This run uses the ASAP7 PDK with modified .lib files. The gates' delay, capacitance and power values were changed, so the results differ from those of the original ASAP7. The other PDK files (.lef, .gds, wire RC) are unchanged.

### config.mk
export PLATFORM = asap7
export DESIGN_NAME = prg_pixel_sequencer
export DESIGN_NICKNAME = d
export VERILOG_FILES = /design/src/rtl/prg_pkg.sv /design/src/rtl/prg_pixel_sequencer_phase_ring.sv /design/src/rtl/prg_pixel_sequencer.sv
export SDC_FILE = /design/constraint.sdc
export NUM_CORES = 1
export LEC_CHECK = 0
export BC_NLDM_LIB_FILES = /design/modified/asap7sc7p5t_AO_RVT_FF_nldm_211120.lib /design/modified/asap7sc7p5t_INVBUF_RVT_FF_nldm_220122.lib /design/modified/asap7sc7p5t_OA_RVT_FF_nldm_211120.lib /design/modified/asap7sc7p5t_SIMPLE_RVT_FF_nldm_211120.lib /design/modified/asap7sc7p5t_SEQ_RVT_FF_nldm_220123.lib
export BUFFER_PORTS_ARGS = -buffer_cell BUFx2_ASAP7_75t_R
export CORE_MARGIN = 1
export CORE_UTILIZATION = 26
export CORNER = BC
export CTS_BUF_LIST = BUFx16f_ASAP7_75t_R
export CTS_CLUSTER_DIAMETER = 50
export DETAILED_ROUTE_END_ITERATION = 16
export SLEW_MARGIN = 30
export SYNTH_ARGS = -nofsm -noshare
export SYNTH_HDL_FRONTEND = slang
export SYNTH_SLANG_ARGS = --single-unit
### constraint.sdc
# times in ps, capacitances in fF
create_clock -name clk -period 710 [get_ports clk]
set_input_delay 142 -clock clk [delete_from_list [all_inputs] [get_ports clk]]
set_output_delay 142 -clock clk [all_outputs]
set_load 3 [all_outputs]
### src/rtl/prg_pkg.sv
// Shared constants and types for the primary ray generator sequencer.
// Default raster size and in-flight ray budget live here.
package prg_pkg;

    localparam int SCREEN_W = 640;
    localparam int SCREEN_H = 480;
    localparam int NUM_RAYS = 16;

    typedef enum logic [1:0] {
        IDLE,
        ARMED,
        RUN,
        DRAIN
    } seq_state_t;

    typedef logic [$clog2(SCREEN_W)-1:0] px_x_t;
    typedef logic [$clog2(SCREEN_H)-1:0] px_y_t;

    // Advance a one-hot phase word v0 -> v1 -> v2 -> v0.
    function automatic logic [2:0] ring_rotate(input logic [2:0] r);
        return {r[1:0], r[2]};
    endfunction

endpackage

### src/rtl/prg_pixel_sequencer_phase_ring.sv
// Free-running three-phase one-hot strobe generator.
// Bit 0 is v0, bit 1 is v1, bit 2 is v2.
module prg_phase_ring
    import prg_pkg::*;
(
    input  logic       clk,
    input  logic       rst,
    output logic [2:0] ring
);

    // Rotate every cycle; reset parks the ring on v0.
    always_ff @(posedge clk) begin
        if (rst) ring <= 3'b001;
        else     ring <= ring_rotate(ring);
    end

endmodule

### src/rtl/prg_pixel_sequencer.sv
// Pixel sequencer: phase ring, raster scan, credit flow control.
// Optional stall counter output when PRG_SEQ_PERF_EN is defined.
module prg_pixel_sequencer #(
    parameter int SCREEN_W = prg_pkg::SCREEN_W,
    parameter int SCREEN_H = prg_pkg::SCREEN_H,
    parameter int CREDITS  = prg_pkg::NUM_RAYS
) (
    input  logic                         clk,
    input  logic                         rst,
    input  logic                         start,
    input  logic                         abort,
    input  logic                         ray_consumed,
    output logic                         v0,
    output logic                         v1,
    output logic                         v2,
    output logic [$clog2(SCREEN_W)-1:0]  x,
    output logic [$clog2(SCREEN_H)-1:0]  y,
    output logic                         x_y_valid,
    output logic                         busy,
    output logic                         frame_done,
    output logic [$clog2(CREDITS+1)-1:0] credits_avail
`ifdef PRG_SEQ_PERF_EN
    ,
    output logic [31:0]                  stall_cycles
`endif
);

    import prg_pkg::*;

    localparam int XW = $clog2(SCREEN_W);
    localparam int YW = $clog2(SCREEN_H);
    localparam int CW = $clog2(CREDITS + 1);

    localparam logic [XW-1:0] X_LAST = XW'(SCREEN_W - 1);
    localparam logic [YW-1:0] Y_LAST = YW'(SCREEN_H - 1);
    localparam logic [CW-1:0] C_FULL = CW'(CREDITS);

    seq_state_t    state;
    seq_state_t    state_n;
    logic [XW-1:0] x_n;
    logic [YW-1:0] y_n;
    logic          slot_live;
    logic          slot_live_n;
    logic [CW-1:0] credits_n;
    logic          give;
    logic [2:0]    ring;

    prg_phase_ring u_ring (
        .clk  (clk),
        .rst  (rst),
        .ring (ring)
    );

    assign v0   = ring[0];
    assign v1   = ring[1];
    assign v2   = ring[2];
    assign busy = (state != IDLE);

    // A return only counts while some ray is actually outstanding.
    assign give = ray_consumed && (credits_avail != C_FULL);

    // Next state, raster advance, slot issue and credit update.
    always_comb begin
        state_n     = state;
        x_n         = x;
        y_n         = y;
        slot_live_n = slot_live;
        x_y_valid   = 1'b0;
        frame_done  = 1'b0;
        unique case (state)
            IDLE: begin
                x_n         = '0;
                y_n         = '0;
                slot_live_n = 1'b0;
                if (start) state_n = ARMED;
            end
            ARMED: begin
                if (abort)   state_n = DRAIN;
                else if (v2) state_n = RUN;
            end
            RUN: begin
                if (v0 && credits_avail != '0) begin
                    x_y_valid   = 1'b1;
                    slot_live_n = 1'b1;
                end
                if (v2 && slot_live) begin
                    slot_live_n = 1'b0;
                    if (x == X_LAST) begin
                        x_n = '0;
                        if (y == Y_LAST) begin
                            y_n     = '0;
                            state_n = DRAIN;
                        end else begin
                            y_n = y + 1'b1;
                        end
                    end else begin
                        x_n = x + 1'b1;
                    end
                end
                if (abort) begin
                    state_n     = DRAIN;
                    x_n         = '0;
                    y_n         = '0;
                    slot_live_n = 1'b0;
                end
            end
            DRAIN: begin
                x_n         = '0;
                y_n         = '0;
                slot_live_n = 1'b0;
                if (credits_avail == C_FULL) begin
                    frame_done = 1'b1;
                    state_n    = IDLE;
                end
            end
            default: state_n = IDLE;
        endcase

        credits_n = credits_avail;
        if (x_y_valid && !give)      credits_n = credits_avail - 1'b1;
        else if (give && !x_y_valid) credits_n = credits_avail + 1'b1;
    end

    // State, raster position and credit registers.
    always_ff @(posedge clk) begin
        if (rst) begin
            state         <= IDLE;
            x             <= '0;
            y             <= '0;
            slot_live     <= 1'b0;
            credits_avail <= C_FULL;
        end else begin
            state         <= state_n;
            x             <= x_n;
            y             <= y_n;
            slot_live     <= slot_live_n;
            credits_avail <= credits_n;
        end
    end

`ifdef PRG_SEQ_PERF_EN
    // Count credit-starved issue slots; kept after the frame for readout.
    always_ff @(posedge clk) begin
        if (rst) begin
            stall_cycles <= '0;
        end else if (state == IDLE && start) begin
            stall_cycles <= '0;
        end else if (state == RUN && v0 && credits_avail == '0
                     && stall_cycles != '1) begin
            stall_cycles <= stall_cycles + 32'd1;
        end
    end
`endif

`ifndef SYNTHESIS
    // A return with every credit home means downstream miscounted.
    a_credit_overflow: assert property (@(posedge clk) disable iff (rst)
        !(ray_consumed && credits_avail == C_FULL));
`endif

endmodule

### asap7_excerpts/config.mk
# Some lines of asap7/config.mk
# The design's config.mk overrides what is set with ?=.
export DONT_USE_CELLS          = *x1p*_ASAP7* *xp*_ASAP7*
export DONT_USE_CELLS          += SDF* ICG*
export PLACE_DENSITY ?= 0.60
export MIN_ROUTING_LAYER       ?= M2
export MIN_CLK_ROUTING_LAYER   ?= M4
export MAX_ROUTING_LAYER       ?= M7
### asap7_excerpts/tech.lef
# Some lines of asap7/lef/asap7_tech_1x_201209.lef
LAYER M1
  TYPE ROUTING ;
  DIRECTION VERTICAL ;
  PITCH 0.036 ;
  WIDTH 0.018 ;
END M1
LAYER M2
  TYPE ROUTING ;
  DIRECTION HORIZONTAL ;
  WIDTH 0.018 ;
  PITCH 0.045 0.036 ;
END M2
LAYER M3
  TYPE ROUTING ;
  DIRECTION VERTICAL ;
  PITCH 0.036 ;
  WIDTH 0.018 ;
END M3
LAYER M4
  TYPE ROUTING ;
  DIRECTION HORIZONTAL ;
  PITCH 0.048 ;
  WIDTH 0.024 ;
END M4
LAYER M5
  TYPE ROUTING ;
  DIRECTION VERTICAL ;
  PITCH 0.048 ;
  WIDTH 0.024 ;
END M5
LAYER M6
  TYPE ROUTING ;
  DIRECTION HORIZONTAL ;
  PITCH 0.064 ;
  WIDTH 0.032 ;
END M6
LAYER M7
  TYPE ROUTING ;
  DIRECTION VERTICAL ;
  PITCH 0.064 ;
  WIDTH 0.032 ;
  TYPE ROUTING ;
  DIRECTION VERTICAL ;
END M7
# Some lines of asap7/lef/asap7sc7p5t_28_R_1x_220121a.lef
SITE asap7sc7p5t
  CLASS CORE ;
  SIZE 0.054 BY 0.270 ;
END asap7sc7p5t
### asap7_excerpts/setRC.tcl
# Some lines of asap7/setRC.tcl
# kohm/um and fF/um, for estimates until the routed wires are extracted.
set_layer_rc -layer M2 -resistance 4.62311E-02 -capacitance 1.84542E-01
set_layer_rc -layer M3 -resistance 3.63251E-02 -capacitance 1.53955E-01
set_layer_rc -layer M4 -resistance 2.03083E-02 -capacitance 1.89434E-01
set_layer_rc -layer M5 -resistance 1.93005E-02 -capacitance 1.71593E-01
set_layer_rc -layer M6 -resistance 1.18619E-02 -capacitance 1.76146E-01
set_layer_rc -layer M7 -resistance 1.25311E-02 -capacitance 1.47030E-01
set_wire_rc -signal -resistance 3.23151E-02 -capacitance 1.73323E-01
set_wire_rc -clock -resistance 5.13971E-02 -capacitance 1.44549E-01
### asap7_excerpts/modified/cells.lib
/* Modified .lib (not the original ASAP7 values) */
/* Excerpt of the modified library that the flow read. Cells: for some kinds of gate, the type with
   the most instances after synthesis (run 1). Some cells of the worst setup path after synthesis
   (run 1) are included. Delay tables are given for some arcs of that path, cut to the rows and
   columns near its slews and loads. Where several tables fit an arc's edges, the slowest sets its
   delay; tables that set no delay on this path are left out. The other tables are samples, cut to
   their first index points. All files have the units and conditions of the first. Everything else
   is left out. */
/* /design/modified/asap7sc7p5t_AO_RVT_FF_nldm_211120.lib (modified) */
library (asap7sc7p5t_AO_RVT_FF_nldm_211120) {
  delay_model : table_lookup;
  capacitive_load_unit (1,ff);
  leakage_power_unit : "1pW";
  time_unit : "1ps";
  voltage_unit : "1V";
  nom_voltage : 0.77;
  lu_table_template (delay_template_7x7_x1) {
    variable_1 : input_net_transition;
    variable_2 : total_output_net_capacitance;
  }
  power_lut_template (power_template_7x7_x1) {
    variable_1 : input_transition_time;
    variable_2 : total_output_net_capacitance;
  }
  cell (AO31x2_ASAP7_75t_R) {
    area : 0.23328;
    leakage_power () {
      value : 107.717;
    }
    pin (Y) {
      direction : output;
      function : "(A1 * A2 * A3) + (B)";
      internal_power () {
        related_pin : "B";
        when : "(!A1 * !A2 * !A3)";
        rise_power (power_template_7x7_x1) {
          index_1 ("5, 10, 20");
          index_2 ("1.44, 2.88");
          values ( \
            "0.229189, 0.243169", \
            "0.213808, 0.225532", \
            "0.20258, 0.209652" \
          );
        }
      }
    }
    pin (A1) {
      direction : input;
      capacitance : 0.964556;
    }
    pin (A2) {
      direction : input;
      capacitance : 0.902983;
    }
    pin (A3) {
      direction : input;
      capacitance : 0.895128;
    }
    pin (B) {
      direction : input;
      capacitance : 0.776857;
    }
  }
  cell (AOI21x1_ASAP7_75t_R) {
    area : 0.11664;
    pin (Y) {
      direction : output;
      function : "(!A1 * !B) + (!A2 * !B)";
      timing () {
        related_pin : "B";
        timing_sense : negative_unate;
        timing_type : combinational;
        when : "(A1 * !A2)";
        cell_rise (delay_template_7x7_x1) {
          index_1 ("5, 10, 20");
          index_2 ("2.88, 5.76, 11.52");
          values ( \
            "21.1664, 32.9109, 56.3128", \
            "23.5182, 35.3203, 58.7136", \
            "28.6109, 40.4661, 63.7187" \
          );
        }
      }
    }
    pin (A1) {
      direction : input;
      capacitance : 0.967036;
    }
    pin (A2) {
      direction : input;
      capacitance : 0.850021;
    }
    pin (B) {
      direction : input;
      capacitance : 0.968464;
    }
  }
}
/* /design/modified/asap7sc7p5t_INVBUF_RVT_FF_nldm_220122.lib (modified) */
library (asap7sc7p5t_INVBUF_RVT_FF_nldm_211120) {
  lu_table_template (delay_template_7x7_x1) {
    variable_1 : input_net_transition;
    variable_2 : total_output_net_capacitance;
  }
  power_lut_template (power_template_7x7_x1) {
    variable_1 : input_transition_time;
    variable_2 : total_output_net_capacitance;
  }
  cell (BUFx2_ASAP7_75t_R) {
    area : 0.0729;
    leakage_power () {
      value : 75.6714;
    }
    pin (Y) {
      direction : output;
      function : "A";
      timing () {
        related_pin : "A";
        timing_sense : positive_unate;
        timing_type : combinational;
        cell_rise (delay_template_7x7_x1) {
          index_1 ("5, 10");
          index_2 ("1.44, 2.88");
          values ( \
            "15.5279, 18.3264", \
            "17.3938, 20.1851" \
          );
        }
      }
    }
    pin (A) {
      direction : input;
      capacitance : 0.450093;
    }
  }
  cell (INVx1_ASAP7_75t_R) {
    area : 0.04374;
    leakage_power () {
      value : 35.5517;
    }
    pin (Y) {
      direction : output;
      function : "!A";
      timing () {
        related_pin : "A";
        timing_sense : negative_unate;
        timing_type : combinational;
        cell_fall (delay_template_7x7_x1) {
          index_1 ("5, 10, 20, 40");
          index_2 ("0.72, 1.44, 2.88");
          values ( \
            "8.44841, 11.4818, 17.5128", \
            "10.6388, 14.2861, 20.4655", \
            "13.3945, 18.2884, 25.846", \
            "16.8318, 23.4301, 33.6497" \
          );
        }
      }
      internal_power () {
        related_pin : "A";
        rise_power (power_template_7x7_x1) {
          index_1 ("5, 10, 20");
          index_2 ("0.72, 1.44, 2.88");
          values ( \
            "0.270077, 0.278155, 0.284782", \
            "0.260038, 0.264899, 0.269819", \
            "0.263545, 0.265444, 0.267029" \
          );
        }
      }
    }
    pin (A) {
      direction : input;
      capacitance : 0.60167;
    }
  }
}
/* /design/modified/asap7sc7p5t_OA_RVT_FF_nldm_211120.lib (modified) */
library (asap7sc7p5t_OA_RVT_FF_nldm_211120) {
  lu_table_template (delay_template_7x7_x1) {
    variable_1 : input_net_transition;
    variable_2 : total_output_net_capacitance;
  }
  cell (OA211x2_ASAP7_75t_R) {
    area : 0.11664;
    leakage_power () {
      value : 71.4155;
    }
    pin (Y) {
      direction : output;
      function : "(A1 * B * C) + (A2 * B * C)";
    }
    pin (A1) {
      direction : input;
      capacitance : 0.524931;
    }
    pin (A2) {
      direction : input;
      capacitance : 0.553306;
    }
    pin (B) {
      direction : input;
      capacitance : 0.423906;
    }
    pin (C) {
      direction : input;
      capacitance : 0.433843;
    }
  }
  cell (OA21x2_ASAP7_75t_R) {
    area : 0.10206;
    pin (Y) {
      direction : output;
      function : "(A1 * B) + (A2 * B)";
      timing () {
        related_pin : "A2";
        timing_sense : positive_unate;
        timing_type : combinational;
        cell_rise (delay_template_7x7_x1) {
          index_1 ("20, 40, 80");
          index_2 ("1.44, 2.88, 5.76");
          values ( \
            "27.2395, 30.8102, 36.9692", \
            "32.4985, 36.1624, 42.4179", \
            "39.4643, 43.1889, 49.4628" \
          );
        }
      }
    }
    pin (A1) {
      direction : input;
      capacitance : 0.599806;
    }
    pin (A2) {
      direction : input;
      capacitance : 0.629035;
    }
    pin (B) {
      direction : input;
      capacitance : 0.617231;
    }
  }
}
/* /design/modified/asap7sc7p5t_SIMPLE_RVT_FF_nldm_211120.lib (modified) */
library (asap7sc7p5t_SIMPLE_RVT_FF_nldm_250407) {
  lu_table_template (delay_template_7x7) {
    variable_1 : input_net_transition;
    variable_2 : total_output_net_capacitance;
  }
  cell (AND3x1_ASAP7_75t_R) {
    area : 0.08748;
    cell_leakage_power : 50.941;
    leakage_power () {
      value : 50.941;
    }
    pin (Y) {
      direction : output;
      function : "(A * B * C)";
      timing () {
        related_pin : "A";
        timing_sense : positive_unate;
        timing_type : combinational;
        cell_rise (delay_template_7x7) {
          index_1 ("5, 10");
          index_2 ("0.72, 1.44, 2.88");
          values ( \
            "17.6378, 20.5044, 25.3993", \
            "19.044, 21.8946, 26.7819" \
          );
        }
      }
    }
    pin (A) {
      direction : input;
      capacitance : 0.633722;
    }
    pin (B) {
      direction : input;
      capacitance : 0.594074;
    }
    pin (C) {
      direction : input;
      capacitance : 0.626054;
    }
  }
  cell (FAx1_ASAP7_75t_R) {
    area : 0.20412;
    cell_leakage_power : 97.4381;
    leakage_power () {
      value : 97.4381;
    }
    pin (CON) {
      direction : output;
      function : "(!A * !B) + (!A * !CI) + (!B * !CI)";
      timing () {
        related_pin : "CI";
        timing_sense : negative_unate;
        timing_type : combinational;
        when : "(!A * B)";
        cell_rise (delay_template_7x7) {
          index_1 ("10, 20, 40, 80");
          index_2 ("0.72, 1.44");
          values ( \
            "16.2412, 20.5002", \
            "19.6003, 23.8402", \
            "25.111, 30.2667", \
            "32.5355, 39.297" \
          );
        }
      }
    }
    pin (SN) {
      direction : output;
      function : "(A * B * !CI) + (A * !B * CI) + (!A * B * CI) + (!A * !B * !CI)";
    }
    pin (A) {
      direction : input;
      capacitance : 2.04328;
    }
    pin (B) {
      direction : input;
      capacitance : 2.24198;
    }
    pin (CI) {
      direction : input;
      capacitance : 1.65129;
    }
  }
  cell (NAND2x1_ASAP7_75t_R) {
    area : 0.08748;
    cell_leakage_power : 45.2741;
    leakage_power () {
      value : 45.2741;
    }
    pin (Y) {
      direction : output;
      function : "(!A) + (!B)";
      timing () {
        related_pin : "A";
        timing_sense : negative_unate;
        timing_type : combinational;
        cell_rise (delay_template_7x7) {
          index_1 ("5, 10, 20");
          index_2 ("0.72, 1.44, 2.88");
          values ( \
            "11.9426, 15.0261, 21.0199", \
            "14.4667, 17.5686, 23.6033", \
            "18.9332, 22.624, 28.8966" \
          );
        }
      }
    }
    pin (A) {
      direction : input;
      capacitance : 0.830815;
    }
    pin (B) {
      direction : input;
      capacitance : 0.832023;
    }
  }
  cell (NOR2x1_ASAP7_75t_R) {
    area : 0.08748;
    cell_leakage_power : 58.2586;
    leakage_power () {
      value : 58.2586;
    }
    pin (Y) {
      direction : output;
      function : "(!A * !B)";
      timing () {
        related_pin : "B";
        timing_sense : negative_unate;
        timing_type : combinational;
        cell_fall (delay_template_7x7) {
          index_1 ("20, 40, 80, 160");
          index_2 ("1.44, 2.88, 5.76");
          values ( \
            "21.8246, 29.8157, 42.9966", \
            "27.7273, 38.2141, 54.5383", \
            "35.6041, 49.3899, 71.0167", \
            "46.1246, 64.1361, 92.5011" \
          );
        }
      }
    }
    pin (A) {
      direction : input;
      capacitance : 1.01318;
    }
    pin (B) {
      direction : input;
      capacitance : 1.0269;
    }
  }
  cell (OR3x1_ASAP7_75t_R) {
    area : 0.08748;
    cell_leakage_power : 58.9734;
    leakage_power () {
      value : 58.9734;
    }
    pin (Y) {
      direction : output;
      function : "(A) + (B) + (C)";
      timing () {
        related_pin : "A";
        timing_sense : positive_unate;
        timing_type : combinational;
        cell_fall (delay_template_7x7) {
          index_1 ("20, 40");
          index_2 ("1.44, 2.88");
          values ( \
            "37.9328, 44.4929", \
            "44.9256, 51.6547" \
          );
        }
      }
    }
    pin (A) {
      direction : input;
      capacitance : 0.496808;
    }
    pin (B) {
      direction : input;
      capacitance : 0.466022;
    }
    pin (C) {
      direction : input;
      capacitance : 0.491164;
    }
  }
  cell (XNOR2x2_ASAP7_75t_R) {
    area : 0.16038;
    cell_leakage_power : 123.492;
    leakage_power () {
      value : 123.492;
    }
    pin (Y) {
      direction : output;
      function : "(A * B) + (!A * !B)";
      timing () {
        related_pin : "A";
        timing_sense : non_unate;
        timing_type : combinational;
        cell_rise (delay_template_7x7) {
          index_1 ("5, 10");
          index_2 ("1.44, 2.88");
          values ( \
            "23.8456, 26.4531", \
            "25.1743, 27.788" \
          );
        }
      }
    }
    pin (A) {
      direction : input;
      capacitance : 0.833325;
    }
    pin (B) {
      direction : input;
      capacitance : 0.781042;
    }
  }
}
/* /design/modified/asap7sc7p5t_SEQ_RVT_FF_nldm_220123.lib (modified) */
library (asap7sc7p5t_SEQ_RVT_FF_nldm_220123) {
  lu_table_template (delay_template_7x7) {
    variable_1 : input_net_transition;
    variable_2 : total_output_net_capacitance;
  }
  power_lut_template (passive_power_template_7x1) {
    variable_1 : input_transition_time;
  }
  cell (DFFHQNx1_ASAP7_75t_R) {
    area : 0.2916;
    leakage_power () {
      value : 194.4;
    }
    pin (QN) {
      direction : output;
      function : "IQN";
      timing () {
        related_pin : "CLK";
        timing_sense : non_unate;
        timing_type : rising_edge;
        cell_rise (delay_template_7x7) {
          index_1 ("5, 10");
          index_2 ("0.72, 1.44, 2.88");
          values ( \
            "64.8094, 71.2055, 81.6632", \
            "67.8294, 74.1491, 84.6186" \
          );
        }
      }
    }
    pin (CLK) {
      direction : input;
      capacitance : 0.485469;
      internal_power () {
        when : "(!D * !QN)";
        fall_power (passive_power_template_7x1) {
          index_1 ("5, 10");
          values ( \
            "1.30659, 1.29604" \
          );
        }
      }
    }
    pin (D) {
      direction : input;
      capacitance : 0.577855;
    }
    ff (IQN,IQNN) {
      clocked_on : "CLK";
      next_state : "!D";
    }
  }
}
(results with the modified .lib)
* Word-level counts from Yosys, hierarchy flattened
Index checks and enable logic that the tools add are counted.
** Word-level totals
- Input bits :: 5
- Register bits after elaboration :: 30
- Bits in latches :: 0
- Word-level logic and storage cells :: 69
- Memory bits (read-only) :: 0
- RAM bits :: 0
- Memories :: 0
- Output and inout bits :: 30
** Cells by class
- Multiply operators :: 0
- Eq/ne operators :: 14
- Shifts and indexed selects :: 0
- Divide/modulo/power cells :: 0
- Mux-type cells :: 28
- $add $sub $neg :: 4
- Bitwise gates (word level) :: 0
- Reduce and logical (&&, ||, !) cells :: 17
- Order comparisons :: 0
** Operator list (count)
- 2-to-1 mux 9 bit :: 4
- 2-to-1 mux 10 bit :: 3
- case mux 10 bit (2 select lines) :: 1
- case mux 9 bit (2 select lines) :: 1
- 2-to-1 mux 2 bit :: 8
- adder 10 x 1 -> 10 bit, second input constant :: 1
- equality test 10 bit, second input constant :: 1
- 2-to-1 mux 5 bit :: 2
- adder 9 x 1 -> 9 bit, second input constant :: 1
- equality test 9 bit, second input constant :: 1
- != test 3 bit, second input constant :: 3
- case mux 2 bit (4 select lines) :: 1
- 2-to-1 mux 1 bit :: 7
- AND reduction 6 bit :: 1
- nonzero test 2 bit :: 3
- adder 5 x 1 -> 5 bit, second input constant :: 1
- equality test 5 bit, second input constant :: 1
- logical AND 1 bit :: 5
- != test 5 bit, second input constant :: 1
- nonzero test 5 bit :: 1
- subtractor 5 x 1 -> 5 bit, second input constant :: 1
- equality test 2 bit, second input constant :: 2
- != test 2 bit, second input constant :: 2
- != test 4 bit, second input constant :: 1
- other kinds (8) :: 10

* Depth between registers and ports, before layout
Gate-level depths: netlist (run 1).
- Depth in word-level cells :: 8
- Gate-level depth with buffers :: 12
- Depth with buffers taken out :: 10

* Cells and area by module
A second synthesis (run 1) with hierarchy kept.
** Second synthesis, totals
- Cell total of the unflattened synthesis :: 194
- Area, all modules :: 23.328 µm²
** Modules (own cells, without submodules)
- prg_pixel_sequencer :: instances 1, area each 21.870 µm², cells each 184
- prg_phase_ring :: instances 1, area each 1.458 µm², cells each 10

* Worst setup path after synthesis (run 1)
Ideal clock, no wire load.
- Kind :: input port to flip-flop
- From :: input port ray_consumed
- To :: register credits_avail[3]
- Stages :: 10
- Setup slack :: 266.5 ps
- Data arrival time :: 413.9 ps
- Required time :: 680.5 ps
- Buffers on the path :: 0
- Path through :: INVx1 -> AOI21x1 -> NOR2x1 -> FAx1 -> INVx1 -> FAx1 -> INVx1 -> OR3x1 -> AOI21x1 -> OA21x2
** Between the ends
- Word-level cells in the longest chain between the ends :: 4
** RTL lines
- start: declaration :: line prg_pixel_sequencer.sv:12 : input logic ray_consumed,
- logical AND 1 bit * :: line prg_pixel_sequencer.sv:60 : assign give = ray_consumed && (credits_avail != C_FULL);
- logical NOT 1 bit :: line prg_pixel_sequencer.sv:120 : if (x_y_valid && !give) credits_n = credits_avail - 1'b1;
- logical AND 1 bit :: line prg_pixel_sequencer.sv:120
- 2-to-1 mux 5 bit or nonzero test 2 bit (tied branches)
- end signal: assignment :: line prg_pixel_sequencer.sv:137 : credits_avail <= credits_n;
- end: declaration :: line prg_pixel_sequencer.sv:21 : output logic [$clog2(CREDITS+1)-1:0] credits_avail
Mark *: on every way between the ends. The rest lies on a longest branch, timed or not.
A chain may end at the register's enable or synchronous reset.

* Worst setup path after layout (run 1)
- From :: register state[0]
- To :: register credits_avail[3]
** Between the ends
- Word-level cells in the longest chain between the ends :: 5
** RTL lines
- start: declaration :: line prg_pixel_sequencer.sv:38 : seq_state_t state;
- start signal: assignment :: line prg_pixel_sequencer.sv:133 : state <= state_n;
- equality test 2 bit * :: line prg_pixel_sequencer.sv:70 : unique case (state)
- 2-to-1 mux 1 bit * :: line prg_pixel_sequencer.sv:70
- logical NOT 1 bit :: line prg_pixel_sequencer.sv:121 : else if (give && !x_y_valid) credits_n = credits_avail + 1'b1;
- logical AND 1 bit :: line prg_pixel_sequencer.sv:121
- nonzero test 2 bit (no source line)
Marked as above.

* Cells and area after synthesis (run 1), for the excerpt's cell types
** Cells by type
- INVx1 :: count 36, area 1.575 µm²
- DFFHQNx1 :: count 30, area 8.748 µm²
- AND3x1 :: count 14, area 1.225 µm²
- OR3x1 :: count 11, area 0.962 µm²
- NOR2x1 :: count 10, area 0.875 µm²
- AO31x2 :: count 8, area 1.866 µm²
- NAND2x1 :: count 7, area 0.612 µm²
- XNOR2x2 :: count 6, area 0.962 µm²
- OA211x2 :: count 5, area 0.583 µm²
- OA21x2 :: count 5, area 0.510 µm²
- BUFx2 :: count 5, area 0.364 µm²
- AOI21x1 :: count 4, area 0.467 µm²
- FAx1 :: count 2, area 0.408 µm²
- other types (24) :: count 67, area 7.275 µm²
- total :: count 210, area 26.434 µm²

* Cell delays on the worst setup path before layout (run 1)
Ideal clock, no wire load.
** Start of the path
- Kind :: input port to flip-flop
- Input arrival :: 142.0 ps
** Arc by arc
- INVx1 :: pins A -> Y, edges rise -> fall, input transition 0.0 ps, load capacitance 0.97 fF, cell delay 7.1 ps
- AOI21x1 :: pins B -> Y, edges fall -> rise, input transition 9.6 ps, load capacitance 3.78 fF, cell delay 27.0 ps
- NOR2x1 :: pins B -> Y, edges rise -> fall, input transition 49.7 ps, load capacitance 3.89 fF, cell delay 47.1 ps
- FAx1 :: pins CI -> CON, edges fall -> rise, input transition 57.2 ps, load capacitance 0.60 fF, cell delay 27.3 ps
- INVx1 :: pins A -> Y, edges rise -> fall, input transition 38.5 ps, load capacitance 2.65 fF, cell delay 31.4 ps
- FAx1 :: pins CI -> CON, edges fall -> rise, input transition 38.9 ps, load capacitance 0.60 fF, cell delay 24.0 ps
- INVx1 :: pins A -> Y, edges rise -> fall, input transition 36.7 ps, load capacitance 1.59 fF, cell delay 23.6 ps
- OR3x1 :: pins A -> Y, edges fall -> fall, input transition 29.0 ps, load capacitance 1.55 fF, cell delay 41.6 ps
- AOI21x1 :: pins A1 -> Y, edges fall -> rise, input transition 20.6 ps, load capacitance 0.63 fF, cell delay 14.8 ps
- OA21x2 :: pins A2 -> Y, edges rise -> rise, input transition 31.1 ps, load capacitance 0.58 fF, cell delay 28.0 ps
** End of the path
- Data arrival time :: 413.9 ps
- Required time :: 680.5 ps
- Setup slack :: 266.5 ps

(results with the modified .lib)
==> flow_metrics.env, run 1 <==
export IMPL_nNetsFinal=247
export IMPL_postCtsSetupBuffers=0
export IMPL_hold_viol=0
export IMPL_fin_crit_sh=0.654
export IMPL_vias=1858
export IMPL_syn_cell_area_sq_um=26.4
export IMPL_grt_pass1_wl_microns=826
export IMPL_wl_per_cell_microns=1.60
export IMPL_wl_microns=503
export IMPL_utilization=0.320
export IMPL_drtIter0Drc=24
export IMPL_slew_headroom=0.643
export IMPL_drive_above_1_share=0.390
export IMPL_antenna_left=0
export IMPL_holdCritPathClass="reg -> reg"
export IMPL_required_ps=729
export IMPL_p_per_area_nw_per_um2=14300
export IMPL_synth_common_cells="INVx1 (36), DFFHQNx1 (30), AND3x1 (14)"
export IMPL_pre_cts_slack_ps=230
export IMPL_cts_root_buf="BUFx16f"
export IMPL_cts_buffer_depth=2
export IMPL_crit_path_end_kind="flop"
export IMPL_clkLatencyLatePin_ps=37
export IMPL_r2r_end="credits_avail[3]"
export IMPL_cts_htree_levels=2
export IMPL_yosysTopAreaCellShare=0.331
export IMPL_outcome="finished clean"
export IMPL_async_flop_share=0
export IMPL_synth_cells=210
export IMPL_dieArea_sq_um=146
export IMPL_ys_seq_elements=30
export IMPL_io_buffers=34
export IMPL_gp_congestion=0.512
export IMPL_die_x_microns=12.1
export IMPL_yosysWarnings=1
export IMPL_cellLeakagePower_nw=18.9
export IMPL_whs_path_depth=1
export IMPL_critical_path_cell_chain="INVx3 -> OR4x1 -> NOR2x1 -> FAx1 -> INVx1 -> FAx1 -> INVx1 -> OR3x1 -> AOI21x1 -> OA21x2"
export IMPL_synth_most_common_cell="INVx1"
export IMPL_crit_path_top_delay_cell="DFFHQNx1"
export IMPL_crit_buf_inv=3
export IMPL_setup_tns_ps=0
export IMPL_fin_ws_ps=246
export IMPL_finalSetupViolCount=0
export IMPL_ir_drop_uv=2770
export IMPL_drc=0
export IMPL_rr_worst_depth=10
export IMPL_cts_buffers=5
export IMPL_grt_pass1_vias=1821
export IMPL_skew_ps=2.00
export IMPL_max_cap_violations=0
export IMPL_cts_reportedPaths_clkPinSlew_ps=9
export IMPL_ys_types=37
export IMPL_min_period_ps=464
export IMPL_min_to="u_ring.ring[0]"
export IMPL_synth_top_cell_by_area="DFFHQNx1"
export IMPL_crit_fanout=8
export IMPL_num_rows=37
export IMPL_synth_ff_type="DFFHQNx1"
export IMPL_dr_pass1_iters=2
export IMPL_fmaxAchievable_mhz=2150
export IMPL_pin_count=35
export IMPL_worstMarginPinSlew_ps=114
export IMPL_syn_area_per_cell_sq_um=0.126
export IMPL_cp_arrival_ps=483
export IMPL_grt_usage=0.0436
export IMPL_ctsResizeCount=0
export IMPL_die_y_microns=12.1
export IMPL_antenna_cells=0
export IMPL_synthTopCellsByArea="DFFHQNx1 (33%), AO31x2 (7.1%), INVx1 (6.0%)"
export IMPL_cts_tree="built"
export IMPL_slew_violations=0
export IMPL_rsz0062_at_grt="no"
export IMPL_reg2reg_slack_ps=246
export IMPL_ctsHoldBuffers=0
export IMPL_min_from="u_ring.ring[2]"
export IMPL_max_stage_delay_ps=107
export IMPL_gr_total_overflow=0
export IMPL_ys_seq_area_frac=0.331
export IMPL_r2r_start="state[0]"
export IMPL_crit_type="reg -> reg"
export IMPL_syn_nets=217
export IMPL_critPathLaunchType="flop"
export IMPL_core_area_sq_um=100
export IMPL_crit_family="simple AND/OR/NAND/NOR gates"
export IMPL_cts_num_sinks=30
export IMPL_power_total_mw=0.459
export IMPL_area_delta_synth_final_pct=21.3
export IMPL_grt_max_degree=12
export IMPL_viasPerCell=5.90
export IMPL_dp_hpwl_microns=383
export IMPL_start_util=0.263
export IMPL_n_fill_cell=484
export IMPL_crit_cells=10
routing by layer:
metal / vias up / routed length (microns) / global-route usage
M7: - / 0 / 0
M6: 0 / 0 / 0
M5: 0 / 18 / 0.0151
M4: 23 / 35 / 0.0189
M3: 88 / 233 / 0.0833
M2: 985 / 216 / 0.0964
M1: 762 / - / -
how the worst max path moves through the flow:
stage / endpoint / start / slack [ps]
floorplan: credits_avail[3] / ray_consumed / 267
global placement: credits_avail[3] / ray_consumed / 240
detailed placement: credits_avail[3] / ray_consumed / 230
CTS: credits_avail[3] / state[0] / 245
global route: credits_avail[3] / state[0] / 225
finish: credits_avail[3] / state[0] / 246
flip-flops by register name (all words and copies together) (netlist names):
name,cells
credits_avail,5
slot_live,1
state,2
u_ring.ring,3
x,10
y,9
metrics by stage:
| stage | cells | instance area (sq um) | hold slack [ps] |
|---|---|---|---|
| after CTS | 315 | 32.1 | 71.3 |
| after global placement | 307 | 30.1 | 71.0 |
| after floorplan | 210 | 26.4 | 63.6 |
| final | 315 | 32.1 | 71.8 |
| after global routing | 315 | 32.1 | 75.5 |
| after detailed placement | 307 | 30.1 | 70.6 |
kinds of logic after synthesis:
kind of cell	after synthesis	synth area share
simple gates	85	0.315
xor+xnor	7	0.0425
compound gates	36	0.191
fa+ha+maj	2	0.0154
buf+inv	50	0.105
flops	30	0.331
cell type report:
type	instances	area (sq um)	share of cell area
multi-input combinational	130	14.9	0.465
sequential	30	8.75	0.273
timing repair buffer	34	2.48	0.0773
tap	74	2.16	0.0673
clock buffer	6	1.92	0.0600
inverter	39	1.76	0.0550
clock inverter	2	0.0875	0.00273
placed cells by master, fill, tap and decap left out, drive strengths merged:
master  Yosys  layout
OR5         4       4
XNOR2       6       6
AOI211      1       1
OR4         5       5
OR2         8       8
OA21        5       5
AO31        8       8
NOR2       11      11
NAND2       7       7
NAND3       3       3
OA31        1       1
NOR3        2       2
AND3       15      15
DFFHQN     30      30
AND5        3       3
AND4        5       5
AO221       1       1
AOI21       4       4
XOR2        1       1
FA          2       2
OAI21       4       4
INV        39      41
OR3        13      13
BUF        11      40
AO21        7       7
OA211       5       5
AND2        9       9
power by group:
part	total [mW]	internal, mW	switching, mW
sequential	0.152	0.141	0.0118
combinational	0.132	0.0770	0.0555
clock	0.174	0.146	0.0274
total	0.459	0.364	0.0947
No activity file was read; power rests on OpenSTA's default activity.
==> run 2: changes to the inputs <==
==> constraint.sdc (replaced) <==
# times in ps, capacitances in fF
create_clock -name clk -period 379 [get_ports clk]
set_input_delay 75.8 -clock clk [delete_from_list [all_inputs] [get_ports clk]]
set_output_delay 75.8 -clock clk [all_outputs]
set_load 3 [all_outputs]
(results with the modified .lib)
==> flow_metrics.env, run 2 (synthesis gave the netlist of run 1 again) <==
export IMPL_outcome="finished clean"
export IMPL_antenna_left=0
export IMPL_p_per_area_nw_per_um2=26900
export IMPL_max_cap_violations=0
export IMPL_gp_congestion=0.505
export IMPL_top_register="x"
export IMPL_cts_reportedPaths_clkPinSlew_ps=9
export IMPL_dpl_cell_area_sq_um=31.4
export IMPL_placed_cells=321
export IMPL_ctsHoldBuffers=0
export IMPL_reg_top3="x (10), y (9), credits_avail (5)"
export IMPL_ctsResizeCount=0
export IMPL_skew_ps=2.12
export IMPL_crit_path_end_kind="flop"
export IMPL_drtIter0Drc=67
export IMPL_cts_buffers=5
export IMPL_fin_crit_sh=0.951
export IMPL_holdCritPathClass="in -> reg"
export IMPL_grt_pass1_vias=1825
export IMPL_wl_microns=521
export IMPL_hold_viol=0
export IMPL_grt_pass1_wl_microns=853
export IMPL_layout_commonest_cell="INVx1"
export IMPL_dieArea_sq_um=146
export IMPL_ir_drop_uv=4640
export IMPL_grt_usage=0.0449
export IMPL_num_rows=37
export IMPL_required_ps=400
export IMPL_die_y_microns=12.1
export IMPL_pre_cts_slack_ps=9.00
export IMPL_cp_arrival_ps=381
export IMPL_gr_total_overflow=0
export IMPL_cts_num_sinks=30
export IMPL_slew_headroom=0.638
export IMPL_finalNonFillerCells=328
export IMPL_clkLatencyLatePin_ps=37
export IMPL_antenna_cells=0
export IMPL_die_x_microns=12.1
export IMPL_crit_fanout=3
export IMPL_vias=1896
export IMPL_multi_input_area_sq_um=15.0
export IMPL_setup_tns_ps=0
export IMPL_fmaxAchievable_mhz=2780
export IMPL_cts_root_buf="BUFx16f"
export IMPL_layout_common_cells="INVx1 (35), BUFx2 (34), DFFHQNx1 (30)"
export IMPL_n_fill_cell=476
export IMPL_viasPerCell=5.78
export IMPL_area_delta_synth_final_pct=26.1
export IMPL_cts_htree_levels=2
export IMPL_critPathLaunchType="flop"
export IMPL_start_util=0.263
export IMPL_postCtsSetupBuffers=0
export IMPL_final_seq_area_sq_um=8.75
export IMPL_nNetsFinal=261
export IMPL_cts_buffer_depth=2
export IMPL_crit_type="reg -> reg"
export IMPL_rr_worst_depth=11
export IMPL_cts_tree="built"
export IMPL_largest_reg_flops=10
export IMPL_drive_above_1_share=0.437
export IMPL_whs_path_depth=2
export IMPL_worstMarginPinSlew_ps=116
export IMPL_io_buffers=34
export IMPL_cellLeakagePower_nw=20.2
export IMPL_min_period_ps=360
export IMPL_slew_violations=0
export IMPL_pin_count=35
export IMPL_drc=0
export IMPL_fin_ws_ps=18.7
export IMPL_finalSetupViolCount=0
export IMPL_core_area_sq_um=100
export IMPL_wl_per_cell_microns=1.59
export IMPL_rsz0062_at_grt="no"
export IMPL_grt_max_degree=12
export IMPL_final_area_sq_um=33.3
export IMPL_dp_hpwl_microns=407
export IMPL_dr_pass1_iters=3
## run 2: changes by cell type in the layout (fill, tap and decap cells not counted)
| cell | change |
|---|---|
| BUFx3 | +14 |
| INVx1 | -3 |
| INVx2 | +2 |
| NOR2x1 | -1 |
| NOR2x2 | +1 |
## run 2: layout make-up
| type | count | share of cell area |
|---|---|---|
| clock buffer | 6 | 0.0577 |
| inverter | 39 | 0.0533 |
| clock inverter | 1 | 0.00175 |
| tap | 74 | 0.0647 |
| multi-input combinational | 130 | 0.449 |
| timing repair buffer | 48 | 0.111 |
| sequential | 30 | 0.262 |
## run 2: worst max-delay path: stages (launching register included)
cell,delay (ps)
DFFHQNx1,70
BUFx3,25
AND4x1,19
AOI21x1,23
NOR2x2,30
FAx1,25
INVx2,22
FAx1,21
INVx1,23
OR3x1,42
AOI21x1,16
OA21x2,28
## run 2: power by group
group          internal (mW)  switching, mW
sequential             0.263        0.00904
clock                  0.273         0.0509
combinational          0.177          0.123
total                  0.713          0.183
## run 2: final timing paths
| path | startpoint | end | slack [ps] |
|---|---|---|---|
| worst max-delay path | credits_avail[1] | credits_avail[3] | 19 |
| worst min register to register | u_ring.ring[2] | u_ring.ring[0] | 70 |
| worst min-delay path | rst | state[0] | 53 |
| worst max register to register | credits_avail[1] | credits_avail[3] | 19 |
## run 2: routing by layer
layer	wire (microns)	track usage	up-vias	part of all wire
M1	-	-	789	-
M2	216	0.101	1006	0.41
M3	247	0.0847	78	0.47
M4	40	0.0208	23	0.077
M5	16	0.0140	0	0.031
M6	0	0	0	0
M7	0	0	-	0
## run 2: per-stage QoR
step           hold slack [ps]  power, mW   util
6_report                  53.5      0.896  0.332
5_1_grt                   55.9      0.916  0.332
3_3_place_gp              69.9      0.578  0.313
3_5_place_dp              70.1      0.579  0.313
4_1_cts                   54.1      0.901  0.332
2_1_floorplan             63.6      0.529      -
